## src/rtl/l2_writeback_queue_if.sv

```systemverilog
// l2_writeback_queue_if: L2-side request/response and arbiter-side drain signals
// of the write-back queue, with master (L2 + arbiter) and slave (queue) views.
interface l2_writeback_queue_if #(
    parameter int LINE_W = 256,
    parameter int ADDR_W = 32
);
    logic              cache_read;
    logic              cache_write;
    logic [ADDR_W-1:0] cache_addr;
    logic [LINE_W-1:0] cache_wdata;
    logic              wbq_hit;
    logic              wbq_resp;
    logic [LINE_W-1:0] wbq_rdata;
    logic              wbq_full;
    logic              ewb_write;
    logic [ADDR_W-1:0] ewb_addr;
    logic [LINE_W-1:0] ewb_wdata;
    logic              arb_ewb_resp;

    modport master (
        output cache_read, cache_write, cache_addr, cache_wdata, arb_ewb_resp,
        input  wbq_hit, wbq_resp, wbq_rdata, wbq_full, ewb_write, ewb_addr, ewb_wdata
    );

    modport slave (
        input  cache_read, cache_write, cache_addr, cache_wdata, arb_ewb_resp,
        output wbq_hit, wbq_resp, wbq_rdata, wbq_full, ewb_write, ewb_addr, ewb_wdata
    );
endinterface

```

## src/rtl/l2_writeback_queue.sv

```systemverilog
// l2_writeback_queue: circular write-back FIFO between L2 and the pmem arbiter;
// coalesces repeat evictions into non-head entries and forwards queued lines to reads.
module l2_writeback_queue #(
    parameter int DEPTH  = 4,
    parameter int LINE_W = 256,
    parameter int ADDR_W = 32
) (
    input logic                 clk,
    input logic                 rst_n,
    l2_writeback_queue_if.slave bus
);
    localparam int PW    = $clog2(DEPTH);
    localparam int TAG_W = ADDR_W - 5;
    localparam logic [PW:0] CNT_FULL = DEPTH[PW:0];

    logic [TAG_W-1:0]  r_tag  [DEPTH];
    logic [LINE_W-1:0] r_data [DEPTH];
    logic [DEPTH-1:0]  r_valid;
    logic [PW-1:0]     r_rd_ptr;
    logic [PW-1:0]     r_wr_ptr;
    logic [PW:0]       r_count;
    logic              r_resp;
    logic [LINE_W-1:0] r_rdata;

    logic [TAG_W-1:0] w_tag;
    logic [DEPTH-1:0] w_match;
    logic [DEPTH-1:0] w_nh_match;
    logic [PW-1:0]    w_coal_idx;
    logic [PW-1:0]    w_young_idx;
    logic [PW-1:0]    w_scan;
    logic             w_gate;
    logic             w_wr;
    logic             w_coal;
    logic             w_push;
    logic             w_pop;
    logic             w_rd_hit;
    logic             w_full;
    logic             w_unused_lsb;

    assign w_tag        = bus.cache_addr[ADDR_W-1:5];
    assign w_unused_lsb = ^bus.cache_addr[4:0];
    assign w_full       = r_count == CNT_FULL;

    // Youngest match is found by walking from head towards tail; last hit wins.
    always_comb begin
        w_match     = '0;
        w_nh_match  = '0;
        w_coal_idx  = '0;
        w_young_idx = r_rd_ptr;
        w_scan      = r_rd_ptr;
        for (int i = 0; i < DEPTH; i++) begin
            w_match[i]    = r_valid[i] && (r_tag[i] == w_tag);
            w_nh_match[i] = w_match[i] && (PW'(i) != r_rd_ptr);
            if (w_nh_match[i]) w_coal_idx = PW'(i);
        end
        for (int k = 0; k < DEPTH; k++) begin
            w_scan = r_rd_ptr + PW'(k);
            if (w_match[w_scan]) w_young_idx = w_scan;
        end
    end

    // While a response is out the requester still holds the old request.
    assign w_gate   = !r_resp;
    assign w_wr     = bus.cache_write && w_gate;
    assign w_coal   = w_wr && |w_nh_match;
    assign w_push   = w_wr && !w_coal && !w_full;
    assign w_rd_hit = bus.cache_read && !bus.cache_write && w_gate && |w_match;
    assign w_pop    = bus.arb_ewb_resp && (r_count != '0);

    always_ff @(posedge clk or negedge rst_n) begin
        if (!rst_n) begin
            r_rd_ptr <= '0;
            r_wr_ptr <= '0;
            r_count  <= '0;
            r_valid  <= '0;
            r_resp   <= 1'b0;
            r_rdata  <= '0;
        end else begin
            r_resp  <= w_coal || w_push || w_rd_hit;
            if (w_rd_hit) r_rdata <= r_data[w_young_idx];
            if (w_push) r_wr_ptr <= r_wr_ptr + 1'b1;
            if (w_pop) r_rd_ptr <= r_rd_ptr + 1'b1;
            r_count <= r_count + {{PW{1'b0}}, w_push} - {{PW{1'b0}}, w_pop};
            for (int i = 0; i < DEPTH; i++) begin
                if (w_pop && PW'(i) == r_rd_ptr) r_valid[i] <= 1'b0;
                if (w_push && PW'(i) == r_wr_ptr) r_valid[i] <= 1'b1;
            end
        end
    end

    always_ff @(posedge clk) begin
        if (w_push) begin
            r_tag[r_wr_ptr]  <= w_tag;
            r_data[r_wr_ptr] <= bus.cache_wdata;
        end
        if (w_coal) r_data[w_coal_idx] <= bus.cache_wdata;
    end

    assign bus.wbq_hit   = bus.cache_read && |w_match;
    assign bus.wbq_resp  = r_resp;
    assign bus.wbq_rdata = r_rdata;
    assign bus.wbq_full  = w_full;
    assign bus.ewb_write = r_count != '0;
    assign bus.ewb_addr  = {r_tag[r_rd_ptr], 5'b0};
    assign bus.ewb_wdata = r_data[r_rd_ptr];
endmodule
```

## src/flat_wrapper.sv

```systemverilog
// flat-port wrapper written by rule: the top's interface ports become plain ports
module l2_writeback_queue_flat 
#(
    parameter int DEPTH  = 4,
    parameter int LINE_W = 256,
    parameter int ADDR_W = 32
)
  (clk, rst_n, bus_cache_read, bus_cache_write, bus_cache_addr, bus_cache_wdata, bus_arb_ewb_resp, bus_wbq_hit, bus_wbq_resp, bus_wbq_rdata, bus_wbq_full, bus_ewb_write, bus_ewb_addr, bus_ewb_wdata);
  l2_writeback_queue_if #(.LINE_W(LINE_W), .ADDR_W(ADDR_W)) bus_i ();
  input logic clk;
  input logic rst_n;
  input wire logic [$bits(bus_i.cache_read)-1:0] bus_cache_read;
  input wire logic [$bits(bus_i.cache_write)-1:0] bus_cache_write;
  input wire logic [$bits(bus_i.cache_addr)-1:0] bus_cache_addr;
  input wire logic [$bits(bus_i.cache_wdata)-1:0] bus_cache_wdata;
  input wire logic [$bits(bus_i.arb_ewb_resp)-1:0] bus_arb_ewb_resp;
  output wire logic [$bits(bus_i.wbq_hit)-1:0] bus_wbq_hit;
  output wire logic [$bits(bus_i.wbq_resp)-1:0] bus_wbq_resp;
  output wire logic [$bits(bus_i.wbq_rdata)-1:0] bus_wbq_rdata;
  output wire logic [$bits(bus_i.wbq_full)-1:0] bus_wbq_full;
  output wire logic [$bits(bus_i.ewb_write)-1:0] bus_ewb_write;
  output wire logic [$bits(bus_i.ewb_addr)-1:0] bus_ewb_addr;
  output wire logic [$bits(bus_i.ewb_wdata)-1:0] bus_ewb_wdata;
  assign bus_i.cache_read = bus_cache_read;
  assign bus_i.cache_write = bus_cache_write;
  assign bus_i.cache_addr = bus_cache_addr;
  assign bus_i.cache_wdata = bus_cache_wdata;
  assign bus_i.arb_ewb_resp = bus_arb_ewb_resp;
  assign bus_wbq_hit = bus_i.wbq_hit;
  assign bus_wbq_resp = bus_i.wbq_resp;
  assign bus_wbq_rdata = bus_i.wbq_rdata;
  assign bus_wbq_full = bus_i.wbq_full;
  assign bus_ewb_write = bus_i.ewb_write;
  assign bus_ewb_addr = bus_i.ewb_addr;
  assign bus_ewb_wdata = bus_i.ewb_wdata;
  l2_writeback_queue #(.DEPTH(DEPTH), .LINE_W(LINE_W), .ADDR_W(ADDR_W)) u_core (.clk(clk), .rst_n(rst_n), .bus(bus_i));
endmodule
```

## config.mk

```make
export PLATFORM = ihp-sg13g2
export DESIGN_NAME = l2_writeback_queue_flat
export DESIGN_NICKNAME = d
export VERILOG_FILES = /design/src/rtl/l2_writeback_queue_if.sv /design/src/rtl/l2_writeback_queue.sv /design/src/flat_wrapper.sv
export SDC_FILE = /design/constraint.sdc
export NUM_CORES = 2
export LEC_CHECK = 0
export ABC_AREA = 1
export BUFFER_PORTS_ARGS = -buffer_cell sg13g2_buf_4
export CORE_MARGIN = 20
export CORE_UTILIZATION = 60
export DETAILED_ROUTE_END_ITERATION = 8
export PLACE_DENSITY_LB_ADDON = 0.25
export SLEW_MARGIN = 40
export SYNTH_ARGS = -nofsm -noshare
export SYNTH_HDL_FRONTEND = slang
export SYNTH_SLANG_ARGS = --single-unit
```

## constraint.sdc

```tcl
create_clock -name clk -period 2.26 [get_ports clk]
set_input_delay 0.226 -clock clk [delete_from_list [all_inputs] [get_ports clk]]
set_output_delay 0.226 -clock clk [all_outputs]
set_load 0.02 [all_outputs]
```

==> summary.md <==
| Metric | Value |
|---|---|
| Crit path max fanout | `8` |
| Worst path depth | `24` |
| # Taps | `0` |
| Clk buf depth | `4` |
| Max-fanout violation count | `1` |
| CTS tree | `built` |
| Area of the mapped netlist | `148000 um2` |
| Worst Clk Skew | `0.0190 ns` |
| Clock-pin slew on the worst setup and hold paths | `0.02 ns` |
| Setup slack after layout | `-0.175 ns` |
| Period utilization | `108%` |
| TritonRoute pass-1 iters | `5` |
| Area share of the largest cell type after synthesis | `46.2%` |
| PwrDens | `661 nW/um2` |
| Total GRT Usage | `16.9%` |
| Clock Latency Late Sink | `0.44 ns` |
| Fin Hold WS | `0.149 ns` |
| Wire length per cell | `32.7 um` |
| Metal2 wire length | `200 mm` |
| CTS H-tree depth | `5` |
| RePlAce Congestion | `0.612` |
| Starting DRC count in detailed routing | `7078` |
| Worst setup startpoint | `bus_cache_addr[17]` |
| CP Cell Sequence | `dlygate4sd3_1 -> buf_4 -> xnor2_1 -> nand2_1 -> nor2_2 -> nand2b_1 -> nor2_2 -> buf_2 -> nand3_1 -> a21oi_1 -> nor2_1 -> nand2_2 -> nand2_2 -> nand2_2 -> buf_16 -> buf_16 -> buf_8 -> buf_1 -> buf_2 -> nand2_1 -> nand3_1 -> nand2_2 -> nand2_2 -> nand2_1` |
| Max cap viols | `0` |
| Largest net degree at the start of global routing | `17` |
| Avg Vias per Cell | `6.24` |
| Violated checks | `fanout limit, setup timing` |
| Status | `finished, violations left` |
| RSZ-0062 raised after global routing | `true` |
| Layout area overhead | `33.2%` |
| Min-Delay Path Depth | `4` |
| Post-Syn Instances | `9560` |
| I/O pin cnt | `841` |
| Final instance area | `198000 um2` |
| Crit end category | `flip-flop` |
| Post-DP HPWL | `303 mm` |
| Core area | `244000 um2` |
| Starting Density | `60.8%` |
| Hold path startpoint | `bus_cache_addr[27]` |
| RR Startpoint | `u_core.r_tag[2][7]` |
| Global-route wire length before repair | `577 mm` |
| Root Driver | `buf_16` |
| Worst EP arrival | `2.76 ns` |
| Slowest CP cell | `dlygate4sd3_1` |
| Cell family with most CP delay | `simple AND/OR/NAND/NOR gates` |
| Antenna-violating nets left | `0` |
| Final antenna diode count | `0` |
| Slew @ Worst Pin | `0.502 ns` |
| Maximum vdd drop | `28.1 mV` |
| Synth unique cells | `35` |
| Fin. Hold Viols | `0` |
| CP Launch Type | `input port` |
| Clock buffer count from CTS | `224` |
| Final setup viols | `746` |
| R2R setup slack | `-0.11 ns` |
| Achievable Freq | `411 MHz` |
| Ranking of synthesized cells by area | `dfrbpq_1 46%, nand2_1 8.9%, nand3_1 6.5%` |
| Die height | `537 um` |
| Vias in the first global route | `74900` |
| Cells on worst reg2reg path | `24` |
| Relative slew slack | `80.0%` |
| Site Rows | `130` |
| Final core occ | `80.9%` |
| Worst EP required | `2.58 ns` |
| Share of post-route cells with drive strength above 1 | `28.5%` |
| Placed cell area | `172000 um2` |
| Leakage power | `5010 nW` |
| Die Span X | `537 um` |
| Vias | `79800` |
| Die area | `289000 um2` |
| Area leader, netlist | `dfrbpq_1` |
| Critical Path End | `u_core.bus.wbq_rdata[225]` |
| Initial antenna violation count | `3` |
| Worst reg2reg path endpoint | `u_core.bus.wbq_rdata[225]` |
| Sink Count | `1400` |
| Crit-path max cell delay | `0.36 ns` |
| Worst Setup Path Type | `input port to flip-flop` |
| DRC Markers | `0` |
| Synthesized flop and latch total | `1400` |
| Hold Path Class | `input port to flip-flop` |
| Layout Cells excl Fill | `12800` |
| Metal4 Routed Length | `38.0 mm` |
| Sequential area share after synthesis | `46.2%` |
| Port Buf Inserts | `830` |
| Dpl cells | `12100` |
| CP most frequent cell | `nand2_2` |
| Final Max Tran Viols | `0` |
| Syn. warnings | `1` |
| Nets | `13100` |
| Syn_area_per_cell | `15.5 um2` |
| Metal3 routed WL | `177 mm` |
| Fin crit period | `2.43 ns` |
| Routed wire length | `418 mm` |
| Total congestion overflow | `0` |
| Buffer and inverter count on the worst path | `8` |
metal layers:
layer	GRT usage (%)	part of all wire, %	up-vias
Metal4	1.39	9.1	166
Metal2	40.6	48	37100
Metal1	-	-	37300
Metal3	26.8	42	5185
Metal5	0.310	0.69	-
power by group:
| part | switching [mW] | internal [mW] | total [mW] |
|---|---|---|---|
| Combinational | 31.7 | 26.2 | 57.9 |
| Clock | 8.04 | 15.4 | 23.4 |
| Sequential | 3.87 | 45.4 | 49.2 |
| Total | 43.6 | 86.9 | 131 |
area by class of cell:
| cell class | instances | area (um2) |
|---|---|---|
| clock buffer | 239 | 10800 |
| fill | 8454 | 46500 |
| inverter | 1015 | 5890 |
| multi-input combinational | 6278 | 59800 |
| sequential | 1400 | 68700 |
| tie | 1137 | 8250 |
| timing repair buffer | 2709 | 44100 |
cells in the mapped netlist (all sizes together):
| library cell | instances |
|---|---|
| nand2 | 2047 |
| dfrbpq | 1400 |
| nor2 | 1131 |
| nand3 | 1064 |
| inv | 1015 |
| a21oi | 885 |
| buf | 865 |
| a22oi | 570 |
| nand2b | 172 |
| mux2 | 157 |
| o21ai | 135 |
| xnor2 | 45 |
| xor2 | 15 |
| nor2b | 14 |
| nor3 | 14 |
| nand4 | 10 |
| and2 | 8 |
| nor4 | 8 |
| nand3b | 2 |
| or2 | 1 |
| tiehi | 1 |
| tielo | 1 |
cell usage in the layout (no fill, tap or decap), types with 268 or more instances in the layout:
cell type and instances:
nand2_1 1614, dfrbpq_1 1341, tiehi 1132, nand3_1 1064
buf_4 1062, inv_1 973, a22oi_1 570, nor2_1 566
nor2_2 565, buf_1 536, a21oi_1 502, buf_16 467
nand2_2 433, a21oi_2 383, buf_8 310, buf_2 305
dlygate4sd3_1 268
registers in the layout (all words and copies together), names as in the netlist:
name and cells:
u_core.r_data 1024, u_core.r_wr_ptr 2, u_core.bus.wbq_resp 1, u_core.r_tag 108, u_core.r_valid 4, u_core.bus.wbq_rdata 256, u_core.r_rd_ptr 2, u_core.r_count 3
worst min-delay path by stage:
stage	endpoint	slack, ns
floorplan	u_core.r_tag[1][3]	0.28
global placement	u_core.bus.wbq_rdata[176]	0.29
detailed placement	u_core.bus.wbq_rdata[192]	0.29
CTS	u_core.r_tag[3][23]	0.01
global route	u_core.r_tag[0][22]	0.03
finish	u_core.r_tag[0][22]	0.15
tightest hold or removal path: stages:
cell     delay (ns)
buf_4          0.08
inv_8          0.04
buf_1          0.13
o21ai_1        0.08
timing repair:
action                                  in CTS  in global routing
endpoints found under the hold margin     1057                  0
gates cloned                                 0                  0
pin swaps                                   37                231
setup buffers                               19                118
hold buffers                               268                  0
gates resized for setup                    305               1002
endpoints found under the setup margin    1124               1474
kinds of logic after synthesis:
| family | count (synthesis) | synth area share (%) |
|---|---|---|
| AOI/OAI and AO/OA | 1590 | 11.7 |
| xor gates and xnor gates | 60 | 0.587 |
| buffers and inverters | 1880 | 14.6 |
| DFF | 1400 | 46.2 |
| muxes | 157 | 1.92 |
| other | 2 | 0.00979 |
| and+or+nand+nor | 4471 | 24.9 |
per-stage QoR:
stage / setup slack (ns) / setup TNS [ns] / total power [mW]
after CTS: -0.0247 / -0.156 / 123
after floorplan: 0.431 / 0 / 79.3
final: -0.175 / -34.00 / 131
after global placement: -0.240 / -71.62 / 96.8
after detailed placement: -0.509 / -125.13 / 98.4
after global routing: -0.237 / -103.10 / 135
Power figures use the tool's default switching activity.
